--- config.mk ---
export PLATFORM = ihp-sg13g2
export DESIGN_NAME = lfsr_stream
export DESIGN_NICKNAME = d
export VERILOG_FILES = /design/src/rtl/lfsr_stream.sv
export SDC_FILE = /design/constraint.sdc
export NUM_CORES = 1
export LEC_CHECK = 0
export ABC_AREA = 1
export BUFFER_PORTS_ARGS = -buffer_cell sg13g2_buf_2
export CAP_MARGIN = 20
export CORE_MARGIN = 22
export CORE_UTILIZATION = 56
export CTS_CLUSTER_DIAMETER = 80
export CTS_CLUSTER_SIZE = 6
export DETAILED_ROUTE_END_ITERATION = 12
export PLACE_DENSITY = 0.81
export REMOVE_ABC_BUFFERS = 1
export SLEW_MARGIN = 30
export SYNTH_ARGS = -nofsm -noshare
export SYNTH_HDL_FRONTEND = slang
export SYNTH_SLANG_ARGS = --single-unit
--- constraint.sdc ---
create_clock -name clk -period 1.3 [get_ports clk]
set_clock_uncertainty 0.2 [all_clocks]
set_input_delay 0.13 -clock clk [delete_from_list [all_inputs] [get_ports clk]]
set_output_delay 0.13 -clock clk [all_outputs]
set_load 0.01 [all_outputs]
--- src/rtl/lfsr_stream.sv ---
`default_nettype none
// ---------------------------------------------------------------------------
// lfsr_stream : Fibonacci LFSR word source (STEP shifts/word) on a valid/ready
// stream, with seed load, period-wrap pulse and all-zero lock-up recovery.
// Revision: 1.0
// ---------------------------------------------------------------------------
module lfsr_stream #(
  parameter int              DATA = 8,
  parameter int              STEP = 1,
  parameter logic [DATA-1:0] SEED = {{(DATA-1){1'b0}}, 1'b1}
) (
  input  logic            clk,
  input  logic            reset,
  input  logic            en,
  input  logic            seed_load,
  input  logic [DATA-1:0] seed_in,
  input  logic            out_ready,
  output logic            out_valid,
  output logic [DATA-1:0] out_data,
  output logic            wrap,
  output logic            lockup
);

  function automatic logic [31:0] bit_at(input int k);
    bit_at = 32'd1 << (k - 1);
  endfunction

  function automatic logic [31:0] tap_mask(input int w);
    case (w)
      3:       tap_mask = bit_at(3)  | bit_at(2);
      4:       tap_mask = bit_at(4)  | bit_at(3);
      5:       tap_mask = bit_at(5)  | bit_at(3);
      6:       tap_mask = bit_at(6)  | bit_at(5);
      7:       tap_mask = bit_at(7)  | bit_at(6);
      8:       tap_mask = bit_at(8)  | bit_at(6)  | bit_at(5)  | bit_at(4);
      9:       tap_mask = bit_at(9)  | bit_at(5);
      10:      tap_mask = bit_at(10) | bit_at(7);
      11:      tap_mask = bit_at(11) | bit_at(9);
      12:      tap_mask = bit_at(12) | bit_at(6)  | bit_at(4)  | bit_at(1);
      13:      tap_mask = bit_at(13) | bit_at(4)  | bit_at(3)  | bit_at(1);
      14:      tap_mask = bit_at(14) | bit_at(5)  | bit_at(3)  | bit_at(1);
      15:      tap_mask = bit_at(15) | bit_at(14);
      16:      tap_mask = bit_at(16) | bit_at(15) | bit_at(13) | bit_at(4);
      17:      tap_mask = bit_at(17) | bit_at(14);
      18:      tap_mask = bit_at(18) | bit_at(11);
      19:      tap_mask = bit_at(19) | bit_at(6)  | bit_at(2)  | bit_at(1);
      20:      tap_mask = bit_at(20) | bit_at(17);
      21:      tap_mask = bit_at(21) | bit_at(19);
      22:      tap_mask = bit_at(22) | bit_at(21);
      23:      tap_mask = bit_at(23) | bit_at(18);
      24:      tap_mask = bit_at(24) | bit_at(23) | bit_at(22) | bit_at(17);
      25:      tap_mask = bit_at(25) | bit_at(22);
      26:      tap_mask = bit_at(26) | bit_at(6)  | bit_at(2)  | bit_at(1);
      27:      tap_mask = bit_at(27) | bit_at(5)  | bit_at(2)  | bit_at(1);
      28:      tap_mask = bit_at(28) | bit_at(25);
      29:      tap_mask = bit_at(29) | bit_at(27);
      30:      tap_mask = bit_at(30) | bit_at(6)  | bit_at(4)  | bit_at(1);
      31:      tap_mask = bit_at(31) | bit_at(28);
      32:      tap_mask = bit_at(32) | bit_at(22) | bit_at(2)  | bit_at(1);
      default: tap_mask = 32'd0;
    endcase
  endfunction

  localparam logic [31:0]     TAPS_32  = tap_mask(DATA);
  localparam logic [DATA-1:0] TAPS     = TAPS_32[DATA-1:0];
  localparam logic [DATA-1:0] ONE      = {{(DATA-1){1'b0}}, 1'b1};
  localparam logic [DATA-1:0] SEED_FIX = (SEED == '0) ? ONE : SEED;
  localparam logic [DATA:0]   PERIOD   = {1'b0, {DATA{1'b1}}};
  localparam logic [DATA:0]   STEP_W   = (DATA + 1)'(STEP);

  if (DATA < 3 || DATA > 32) begin : g_bad_data
    $error("lfsr_stream: DATA=%0d outside legal range 3..32", DATA);
    $fatal(1, "lfsr_stream: illegal DATA parameter");
  end

  if (STEP < 1 || STEP > DATA) begin : g_bad_step
    $fatal(1, "lfsr_stream: STEP=%0d outside legal range 1..DATA", STEP);
  end

  logic [DATA-1:0] state;
  logic [DATA-1:0] cnt;
  logic [DATA-1:0] stepped;
  logic [DATA-1:0] seed_fix;
  logic [DATA:0]   cnt_sum;
  logic [DATA-1:0] cnt_next;
  logic            cnt_hit;
  logic            adv;

  // All STEP single-bit shifts are unrolled into one combinational cone.
  always_comb begin
    stepped = state;
    for (int i = 0; i < STEP; i++) begin
      stepped = {stepped[DATA-2:0], ^(stepped & TAPS)};
    end
  end

  always_comb begin
    cnt_sum  = {1'b0, cnt} + STEP_W;
    cnt_hit  = (cnt_sum >= PERIOD);
    cnt_next = cnt_sum[DATA-1:0];
    if (cnt_hit) begin
      cnt_next = cnt_sum[DATA-1:0] - PERIOD[DATA-1:0];
    end
  end

  assign seed_fix = (seed_in == '0) ? ONE : seed_in;
  assign adv      = en & ~seed_load & (~out_valid | out_ready);

  always_ff @(posedge clk) begin
    if (reset) begin
      state     <= SEED_FIX;
      out_data  <= '0;
      out_valid <= 1'b0;
      wrap      <= 1'b0;
      lockup    <= 1'b0;
      cnt       <= '0;
    end else begin
      wrap   <= 1'b0;
      lockup <= 1'b0;
      if (seed_load) begin
        state     <= seed_fix;
        out_valid <= 1'b0;
        cnt       <= '0;
      end else if (state == '0) begin
        // Recovery only touches the state; the stream and counter are left alone.
        state  <= ONE;
        lockup <= 1'b1;
      end else if (adv) begin
        state     <= stepped;
        out_data  <= stepped;
        out_valid <= 1'b1;
        cnt       <= cnt_next;
        wrap      <= cnt_hit;
      end else if (out_valid && out_ready) begin
        out_valid <= 1'b0;
      end
    end
  end

endmodule
`default_nettype wire

==> results of run 1 <==
## final cells by class
cell class | count | area, um^2 | share of cell area (%)
flip-flops and latches | 27 | 1340 | 39.0
multi-input cells | 113 | 1070 | 31.2
repair buffers | 69 | 639 | 18.6
tie cells | 27 | 196 | 5.71
inverters | 20 | 136 | 3.97
clock buffers | 5 | 45.4 | 1.32
clock inverters | 1 | 5.44 | 0.159
## kinds of logic (layout without fill, tap and decap cells)
group | after synthesis | in the layout | share of synthesized area [%]
xor gates and xnor gates | 4 | 4 | 2.27
DFF | 27 | 27 | 51.8
buffers and inverters | 26 | 95 | 7.60
AOI/OAI and AO/OA | 52 | 52 | 18.7
other | 1 | 27 | 0.284
and+or+nand+nor | 57 | 57 | 19.3
## cell usage after synthesis (2+ instances only)
cell type,instances,area (um^2)
nand2_2,3,32.7
o21ai_1,27,245
inv_1,12,65.3
nand3_1,3,27.2
buf_4,3,43.5
xnor2_1,4,58.1
a21oi_1,24,218
inv_2,7,50.8
nor2_2,4,43.5
nand2b_1,9,81.6
nand2_1,18,131
nor2_1,12,87.1
nor3_1,2,18.1
nand4_1,2,21.8
nor4_1,2,21.8
buf_1,2,14.5
dfrbpq_1,27,1320
## critical path, stage by stage, from the launching register on
cell and delay [ns]:
dfrbpq_1 0.21, inv_2 0.06, nand4_1 0.17, nor2_2 0.17
nor3_2 0.13, buf_2 0.12, o21ai_1 0.12, a21oi_1 0.06
## worst paths after layout
kind	from	endpoint	slack, ns	cells past startpoint
min reg2reg	out_data[0]$_SDFFE_PP0P_	out_data[0]$_SDFFE_PP0P_	0.12	2
max reg2reg	state[6]$_SDFFE_PP0P_	state[5]$_SDFFE_PP0P_	-0.06	7
min	seed_in[4]	state[4]$_SDFFE_PP0P_	0.02	5
max	state[6]$_SDFFE_PP0P_	state[5]$_SDFFE_PP0P_	-0.06	7
## power by group through the flow
stage,Sequential (W),Combinational (W),Clock [W]
3_3_place_gp,0.00120,0.000163,0
3_5_place_dp,0.00120,0.000169,0
2_1_floorplan,0.00120,0.0000936,0
6_report,0.00118,0.000231,0.000249
5_1_grt,0.00118,0.000252,0.000281
4_1_cts,0.00118,0.000192,0.000251
## registers in the layout (all words and copies together) (netlist names)
register	count
out_data	8
out_valid	1
wrap	1
cnt	8
lockup	1
state	8
## per-stage QoR
step / total power [W] / TNS [ns] / utilization (%) / hold slack, ns
3_3_place_gp: 0.00136 / 0 / 69.2 / 0.0888
2_1_floorplan: 0.00130 / 0 / - / -0.0141
3_5_place_dp: 0.00137 / -0.0343 / 69.2 / 0.0973
5_1_grt: 0.00172 / -3.54 / 79.4 / -0.00431
6_report: 0.00166 / -0.654 / 79.4 / 0.0174
4_1_cts: 0.00163 / 0 / 73.8 / 0.00699
## what timing repair did
action / in CTS / in global routing
endpoints found under the hold margin: 5 / 0
resized for setup: 6 / 26
endpoints found under the setup margin: 12 / 22
pin swaps: 3 / 11
setup buffers: 12 / 21
hold buffers: 3 / 0
## layer usage
metal   part of all wire [%]  routed length, um  vias up
Metal3                    38               2340      126
Metal5                     0                  0        -
Metal4                    11                697        0
Metal2                    51               3180      697
Metal1                     -                  -      735
==> summary.txt, run 1 <==
Finish
  • Fillers: 167
  • Nets: 276
  • Most frequent cells in the layout: 35 x buf_2, 32 x buf_1, 27 x o21ai_1, 27 x tiehi, 22 x a21oi_1
  • Cell Count, Final, Fillers Out: 262
  • Share of layout cells above drive strength 1: 28.2%
  • Finished Cell Area: 3430 um^2
  • Area delta synth->final: 34.3%
  • Commonest non-fill, non-tap cell in the layout: buf_2
  • Antenna cells: 0

Die
  • Row cnt: 17
  • # Taps: 0
  • Io pins: 24
  • Die H: 112 um
  • Die area: 12400 um^2
  • Die outline width: 112 um
  • Core area: 4320 um^2
  • Starting Density: 59.1%

Clocking
  • Clock transition at path regs: 0.09 ns
  • CTS buffer count: 5
  • Max clock buf depth: 2
  • # H-tree levels: 2
  • Total clock sinks: 27
  • CTS Root Cell: buf_2
  • CTS tree: done
  • Clock latency on the worst-skew pair: 0.22 ns

Routing
  • DR iter-0 viols: 145
  • Via count: 1558
  • Drt first pass iters: 4
  • DRC violations left: 0
  • Vias per cell: 5.95
  • Final WL: 6220 um
  • WL per Instance: 23.7 um
  • Post-DRT Antenna Nets: 0

Outcome
  • Status: finished with violations
  • Failing checks: negative setup slack

STA
  • Achievable frequency: 0.734 GHz
  • Fin. max-slew vios: 0
  • RSZ-0062 raised after global routing: true
  • Final Cycle Share: 105%
  • Worst setup margin: -0.0622 ns
  • Finish-stage setup viols: 22
  • Final min period: 1.36 ns
  • Max-fanout violation count: 0
  • Hold Vio Cnt, Final: 0
  • Worst-Margin Slew: 0.316 ns
  • Slew HR: 87.4%

Power and ir drop
  • NetSw: 0.000320 W
  • Pwr Density: 485 nW/um^2
  • Pint: 0.00134 W
  • Switching Fraction: 19.2%
  • Sequential share of power: 71.2%
  • Pleak: 80.7 nW
  • Peak supply drop: 3.90 mV
  • Clock power frac: 14.9%
  • Comb pwr share: 13.9%

Setup path
  • Crit. End Element: flip-flop
  • Crit Path Max Fanout: 5
  • Crit path required time: 1.21 ns
  • Worst setup SP type: flip-flop
  • CP arrival: 1.27 ns
  • CP Class: flip-flop to flip-flop

Place
  • Placed cells: 223
  • Placed cell areas: 2990 um^2
  • Setup WS pre-CTS: -0.0108 ns
  • Global placement routability congestion: 0.511
  • Post-DP HPWL: 3930 um
  • Port bufs: 23

Global route
  • Total gr overflow: 0
  • Pin count of the biggest net entering global routing: 9
  • Metal3 Track Usage GR: 8.46%
  • Antenna violations before repair: 0
  • First-pass GRT wire length: 8350 um
  • Metal2 usage: 16.6%
  • Metal4 Track Usage GR: 0.272%
  • Total Routing Usage GR: 6.06%
  • Number of global-route vias before repair: 1339
  • Top Usage Layer GRT: Metal2

Synthesis
  • Area of the mapped netlist: 2550 um^2
  • Synth warn: 1
  • Distinct cells, synth: 23
  • Ys flop type: dfrbpq_1
  • Post-synthesis sequential area ratio: 51.8%
  • Seq cells post-synth: 27
  • Mapped Cells: 167
  • Syn avg cell area: 15.3 um^2

Run
  • Max-Cap Viols: 0

Min path
  • Hold WC Path Type: input pin to flip-flop
Power figures use the tool's default switching activity.
==> run 2, diff against run 1 <==
--- a/config.mk
+++ b/config.mk
@@ -11,7 +11,6 @@
 export CORE_MARGIN = 22
 export CORE_UTILIZATION = 56
 export CTS_CLUSTER_DIAMETER = 80
-export CTS_CLUSTER_SIZE = 6
 export DETAILED_ROUTE_END_ITERATION = 12
 export PLACE_DENSITY = 0.81
 export REMOVE_ABC_BUFFERS = 1
==> constraint.sdc (replaced) <==
create_clock -name clk -period 1.4 [get_ports clk]
set_clock_uncertainty 0.2 [all_clocks]
set_input_delay 0.14 -clock clk [delete_from_list [all_inputs] [get_ports clk]]
set_output_delay 0.14 -clock clk [all_outputs]
set_load 0.01 [all_outputs]
==> run 2 against run 1 <==
Compared with the run above:
- the run now ends clean
- clock power is 8.4% lower
- hold slack worse by 0.0030 ns
- first-iteration DRC count is 50% lower
- final area is 10% lower
- critical path type unchanged
- largest power group unchanged
==> summary.txt, run 2 (synthesis results as in run 1) <==
Routing
  • Post-DRT Antenna Nets: 0 (unchanged)
  • WL per Instance: 20.2 um (-15%)
  • Vias per cell: 5.35 (-9.9%)
  • Metal2 wire length: 2550 um (-20%)
  • Via count: 1237 (-21%)
  • DR iter-0 viols: 72 (-50%)
  • Metal3 wire length: 2000 um (-15%)
  • Drt first pass iters: 4 (unchanged)
  • DRC violations left: 0 (unchanged)
  • Metal4 wire length: 115 um (-84%)
  • Final WL: 4670 um (-25%)

Clocking
  • CTS tree: done
  • CTS buffer count: 5 (unchanged)
  • Max clock buf depth: 2 (unchanged)
  • CTS Root Cell: buf_2
  • Total clock sinks: 27 (unchanged)
  • Clock latency on the worst-skew pair: 0.21 ns (about the same)
  • Clock transition at path regs: 0.08 ns (about the same)
  • # H-tree levels: 2 (unchanged)

Finish
  • Area delta synth->final: 20.8%
  • Share of layout cells above drive strength 1: 23.4% (-4.9 points)
  • Nets: 245 (-11%)
  • Finished Cell Area: 3080 um^2 (-10%)
  • Most frequent cells in the layout: 30 x buf_2, 27 x o21ai_1, 27 x tiehi
  • Antenna cells: 0 (unchanged)
  • Regs by FF count: cnt (8), out_data (8), state (8)
  • Commonest non-fill, non-tap cell in the layout: buf_2
  • Fillers: 228 (+37%)

Run
  • Max-Cap Viols: 0 (unchanged)

Setup path
  • Crit Path Max Fanout: 8 (+3)
  • Worst setup SP type: flip-flop
  • CP Class: flip-flop to flip-flop
  • Crit. End Element: flip-flop
  • CP arrival: 1.22 ns (-0.05 ns)
  • Crit path required time: 1.29 ns (+0.08 ns)

STA
  • Worst-Margin Slew: 0.310 ns (-0.00586 ns)
  • Slew HR: 87.6% (+0.23 points)
  • Finish-stage setup viols: 0 (-100%)
  • Achievable frequency: 0.756 GHz (+3.0%)
  • Final min period: 1.32 ns (-0.0402 ns)
  • Final Cycle Share: 94.4% (-10 points)
  • Worst setup margin: 0.0779 ns (+0.140 ns)
  • Max-fanout violation count: 0 (unchanged)
  • Fin. max-slew vios: 0 (unchanged)
  • TNS Setup: 0 ns (+0.654 ns)
  • Hold Vio Cnt, Final: 0 (unchanged)

Die
  • Die area: 12400 um^2 (unchanged)
  • Row cnt: 17 (unchanged)
  • Die outline width: 112 um (unchanged)
  • Die H: 112 um (unchanged)
  • Core area: 4320 um^2 (unchanged)
  • Starting Density: 59.1% (unchanged)
  • Io pins: 24 (unchanged)
  • # Taps: 0 (unchanged)

Place
  • Setup WS pre-CTS: 0.0598 ns (+0.0706 ns)
  • Placed cell areas: 2960 um^2 (-1.1%)
  • Post-DP HPWL: 3790 um (-3.6%)
  • Port bufs: 23 (unchanged)
  • Global placement routability congestion: 0.511 (about the same)

Global route
  • Total gr overflow: 0 (unchanged)
  • Pin count of the biggest net entering global routing: 9 (unchanged)
  • Total Routing Usage GR: 5.39% (-0.67 points)
  • First-pass GRT wire length: 7390 um (-12%)
  • Antenna violations before repair: 0 (unchanged)
  • Number of global-route vias before repair: 1252 (-6.5%)

Power and ir drop
  • Pleak: 87.3 nW (+8.1%)
  • Peak supply drop: 6.61 mV (+70%)
  • Pwr Density: 481 nW/um^2 (-0.88%)

Outcome
  • Status: finished, final reports clean

Min path
  • Hold WC Path Type: input pin to flip-flop
[run 2: changes by cell type in the layout (fill, tap and decap cells not counted), moves of 2 or more]
cell	change
dfrbpq_2	-7
inv_4	-2
buf_2	-5
dlygate4sd3_1	-2
buf_1	-21
buf_8	-3
dfrbpq_1	+7
[run 2: repair_timing]
item                                   in CTS  in global routing
endpoints found under the hold margin       3                  0
resized for setup                           0                  7
setup endpoints to repair                   0                 18
setup buffers                               0                  4
hold buffers                                1                  0
[run 2: final cells by class]
cell class                 count  area [um^2]  share of cell area, %
clock buffer                   5         45.4                   1.47
clock inverter                 1         5.44                  0.176
inverter                      20          127                   4.12
multi-input combinational    113         1050                   33.9
sequential                    27         1330                   43.0
tie                           27          196                   6.35
timing repair buffer          38          337                   10.9
[run 2: power by group]
group	total, W	internal (W)	switching (W)
Combinational	0.000160	0.0000607	0.0000997
Clock	0.000228	0.0000741	0.000154
Sequential	0.00109	0.00108	0.0000152
[run 2: stage by stage]
stage                     power, W  hold slack, ns  util [%]  cells
after floorplan            0.00120        -0.00415         -    187
after global placement     0.00126          0.0951      68.5    220
after detailed placement   0.00127          0.0946      68.5    220
after CTS                  0.00148         0.00180      70.0    227
after global routing       0.00153          0.0133      71.4    231
final                      0.00148          0.0144      71.4    231
[run 2: worst paths after layout]
path | startpoint | endpoint | slack [ns] | depth (start not counted)
min reg2reg | state[1]$_SDFFE_PP0P_ | out_data[2]$_SDFFE_PP0P_ | 0.12 | 2
min | out_ready | out_valid$_SDFFE_PP0P_ | 0.01 | 4
max | state[3]$_SDFFE_PP0P_ | out_data[3]$_SDFFE_PP0P_ | 0.08 | 7
max reg2reg | state[3]$_SDFFE_PP0P_ | out_data[3]$_SDFFE_PP0P_ | 0.08 | 7
[run 2: layer usage]
layer / vias to the layer above / share of wire [%] / track usage [%]
Metal1: 670 / - / -
Metal2: 544 / 55 / 14.2
Metal3: 23 / 43 / 8.17
Metal4: 0 / 2.5 / 0
Metal5: - / 0 / 0
[run 2: critical path, cell delays in order (launching register included)]
cell and delay, ns:
dfrbpq_1 0.22, inv_2 0.06, nand4_1 0.19, nor2_2 0.13
nor2_2 0.07, buf_1 0.15, o21ai_1 0.15, a21oi_1 0.05
==> run 3, diff against run 2 <==
--- a/config.mk
+++ b/config.mk
@@ -5,14 +5,14 @@
 export SDC_FILE = /design/constraint.sdc
 export NUM_CORES = 1
 export LEC_CHECK = 0
-export ABC_AREA = 1
+export ABC_AREA = 0
 export BUFFER_PORTS_ARGS = -buffer_cell sg13g2_buf_2
 export CAP_MARGIN = 20
 export CORE_MARGIN = 22
-export CORE_UTILIZATION = 56
+export CORE_UTILIZATION = 57
 export CTS_CLUSTER_DIAMETER = 80
 export DETAILED_ROUTE_END_ITERATION = 12
-export PLACE_DENSITY = 0.81
+export PLACE_DENSITY = 0.93
 export REMOVE_ABC_BUFFERS = 1
 export SLEW_MARGIN = 30
 export SYNTH_ARGS = -nofsm -noshare
==> run 3 against run 2 <==
Compared with the run above:
- via count grew 24%
- first-iteration DRC count grew 100%
- flip-flop and latch count unchanged
- clock power is 27% higher
- critical endpoint is now state[1]$_SDFFE_PP0P_
- area after synthesis rose by 9.7%
==> summary.txt, run 3 <==
Outcome
  • Status: finished, final reports clean

Global route
  • Total gr overflow: 0 (unchanged)
  • Pin count of the biggest net entering global routing: 9 (unchanged)
  • Antenna violations before repair: 0 (unchanged)
  • Total Routing Usage GR: 6.32% (+0.93 points)
  • First-pass GRT wire length: 8950 um (+21%)
  • Number of global-route vias before repair: 1416 (+13%)

Synthesis
  • Area leader, netlist: dfrbpq_1
  • Synth warn: 1 (unchanged)
  • Area contributors post-synth: dfrbpq_1 47%, nor3_1 6.2%, nor2b_1 5.2%, a221oi_1 4.7%, o21ai_1 4.5%
  • Area of the mapped netlist: 2800 um^2 (+9.7%)
  • Ys flop type: dfrbpq_1
  • Post-synthesis sequential area ratio: 47.2% (-4.6 points)
  • Share of the synthesized area in the top cell type: 47.2% (-4.6 points)
  • Distinct cells, synth: 30 (+30%)
  • Syn avg cell area: 15.9 um^2 (+4.1%)
  • Synth cell count leaders: 27 x dfrbpq_1, 19 x nor3_1, 17 x nand2_1
  • Most common cell in the netlist: dfrbpq_1
  • Seq cells post-synth: 27 (unchanged)
  • Mapped Cells: 176 (+5.4%)

Clocking
  • Clock transition at path regs: 0.05 ns (-0.03 ns)
  • CTS tree: done
  • # H-tree levels: 2 (unchanged)
  • Max clock buf depth: 2 (unchanged)
  • Total clock sinks: 27 (unchanged)
  • CTS buffer count: 5 (unchanged)
  • CTS Root Cell: buf_4
  • Clock latency on the worst-skew pair: 0.20 ns (about the same)

Die
  • Die H: 114 um (+2.3%)
  • Die outline width: 114 um (+2.3%)
  • Starting Density: 59.1% (about the same)
  • # Taps: 0 (unchanged)
  • Die area: 13000 um^2 (+4.7%)
  • Io pins: 24 (unchanged)
  • Core area: 4740 um^2 (+9.7%)
  • Row cnt: 18 (+1)

Setup path
  • R2R depth: 6 (-1)
  • CP Class: flip-flop to flip-flop
  • Crit. End Element: flip-flop
  • R2R Path Start: out_valid$_SDFFE_PP0P_
  • Cell family with most CP delay: simple AND/OR/NAND/NOR gates
  • End of the worst register-to-register path: state[1]$_SDFFE_PP0P_
  • FF-to-FF setup slack: 0.09 ns (about the same)
  • CP max-delay cell: dfrbpq_1
  • Worst setup SP type: flip-flop
  • Crit path required time: 1.26 ns (-0.03 ns)
  • Crit path buffers/inverters: 2 (unchanged)
  • Cells along the critical path: nand2b_1 -> nand2_1 -> buf_1 -> buf_1 -> a221oi_1 -> nor3_1
  • Critical Path Max Stage Delay: 0.21 ns (about the same)
  • CP arrival: 1.16 ns (-0.06 ns)
  • CP most frequent cell: buf_1
  • Crit Path Max Fanout: 7 (-1)

STA
  • TNS Setup: 0 ns (unchanged)
  • RSZ-0062 raised after global routing: false
  • Final Cycle Share: 93.5% (-0.96 points)
  • Achievable frequency: 0.764 GHz (+1.0%)
  • Worst-Margin Slew: 0.232 ns (-0.0786 ns)
  • Hold Vio Cnt, Final: 0 (unchanged)
  • Max-fanout violation count: 0 (unchanged)
  • Fin. max-slew vios: 0 (unchanged)
  • Hold Worst Slack: 0.00354 ns (-0.0109 ns)
  • Final min period: 1.31 ns (-0.0134 ns)
  • Slew HR: 90.8% (+3.1 points)
  • Finish-stage setup viols: 0 (unchanged)

Min path
  • Hold path startpoint: seed_in[3]
  • Hold Path Stages: 3 (-1)
  • Hold WC Path Type: input pin to flip-flop
  • Worst Hold End: state[3]$_SDFFE_PP0P_

Routing
  • Final WL: 5670 um (+22%)
  • Vias per cell: 6.12 (+14%)
  • Post-DRT Antenna Nets: 0 (unchanged)
  • Metal4 wire length: 317 um (+180%)
  • Drt first pass iters: 4 (unchanged)
  • Metal2 wire length: 3220 um (+26%)
  • DRC violations left: 0 (unchanged)
  • DR iter-0 viols: 146 (+100%)
  • WL per Instance: 22.7 um (+12%)
  • Metal3 wire length: 2120 um (+6.3%)
  • Via count: 1530 (+24%)

Finish
  • Antenna cells: 0 (unchanged)
  • Final Core Density: 72.6% (+1.2 points)
  • Area delta synth->final: 22.9%
  • Nets: 264 (+7.8%)
  • Regs by FF count: cnt (8), out_data (8), state (8)
  • Cell Count, Final, Fillers Out: 250 (+8.2%)
  • Most frequent cells in the layout: 27 x dfrbpq_1, 27 x tiehi, 27 x buf_2
  • Share of layout cells above drive strength 1: 14.8% (-8.6 points)

Power and ir drop
  • Final Power: 0.00157 W (+6.2%)
  • Pwr Density: 458 nW/um^2 (-4.8%)
  • Peak supply drop: 4.74 mV (-28%)
  • Pleak: 97.8 nW (+12%)

Place
  • Global placement routability congestion: 0.505 (-1.1%)
  • Placed cells: 235 (+6.8%)
  • Port bufs: 23 (unchanged)
  • Post-DP HPWL: 4360 um (+15%)

Run
  • Max-Cap Viols: 0 (unchanged)
[run 3: cell count changes after synthesis, sizes merged, moves of 9 or more]
cell / previous run / this run
nor2: 16 / 6
o21ai: 27 / 14
nor2b: 0 / 16
inv: 20 / 4
a21oi: 25 / 14
nor3: 3 / 19
a221oi: 0 / 9
[run 3: where the power goes]
group	switching (W)	internal, W	total [W]
Combinational	0.000109	0.0000861	0.000195
Sequential	0.0000139	0.00108	0.00109
Clock	0.000155	0.000134	0.000289
Total	0.000278	0.00130	0.00157
[run 3: area by class of cell]
cell class | instances | area (um^2)
clock buffer | 5 | 72.6
tie | 27 | 196
inverter | 4 | 21.8
multi-input combinational | 130 | 1300
fill | 224 | 1300
timing repair buffer | 56 | 517
clock inverter | 1 | 5.44
sequential | 27 | 1320
[run 3: per-stage QoR]
stage | setup slack (ns) | instance area (um^2)
after floorplan | 0.136 | 2840
after global placement | 0.130 | 3240
after detailed placement | 0.0504 | 3240
after CTS | 0.0356 | 3410
after global routing | 0.0265 | 3440
final | 0.0913 | 3440
[run 3: logic make-up (layout without fill, tap and decap cells)]
family,count (synthesis),after routing,synth area share [%]
simple gates,84,84,28.3
other cells,1,27,0.259
buf+inv,18,66,5.96
mux,1,1,0.648
xor+xnor,3,3,1.56
compound gates,42,42,16.0
flops,27,27,47.2
[run 3: timing repair]
| item | in CTS | in global routing |
|---|---|---|
| resized for setup | 0 | 1 |
| setup endpoints to repair | 0 | 16 |
| setup buffers | 0 | 3 |
| hold buffers | 6 | 0 |
| endpoints found under the hold margin | 7 | 0 |
[run 3: how the worst max path moves through the flow]
stage	from	to	slack (ns)	depth (start not counted)
2_1_floorplan	out_valid$_SDFFE_PP0P_	cnt[2]$_SDFFE_PP0P_	0.14	4
3_3_place_gp	state[1]$_SDFFE_PP0P_	state[0]$_SDFFE_PP1P_	0.13	5
3_5_place_dp	state[1]$_SDFFE_PP0P_	out_data[1]$_SDFFE_PP0P_	0.05	5
4_1_cts	state[1]$_SDFFE_PP0P_	out_data[1]$_SDFFE_PP0P_	0.04	5
5_1_grt	reset	cnt[1]$_SDFFE_PP0P_	0.03	6
6_report	out_valid$_SDFFE_PP0P_	state[1]$_SDFFE_PP0P_	0.09	6
[run 3: tightest hold or removal path, cell delays in order]
cell and delay [ns]:
buf_2 0.07, a221oi_1 0.12, nor3_1 0.04
[run 3: metal layers]
layer   track usage, %  share of wire [%]  up-vias
Metal5               0               0.21        -
Metal4          0.0767                5.6        3
Metal3            8.29                 37       72
Metal2            18.3                 57      675
Metal1               -                  -      780
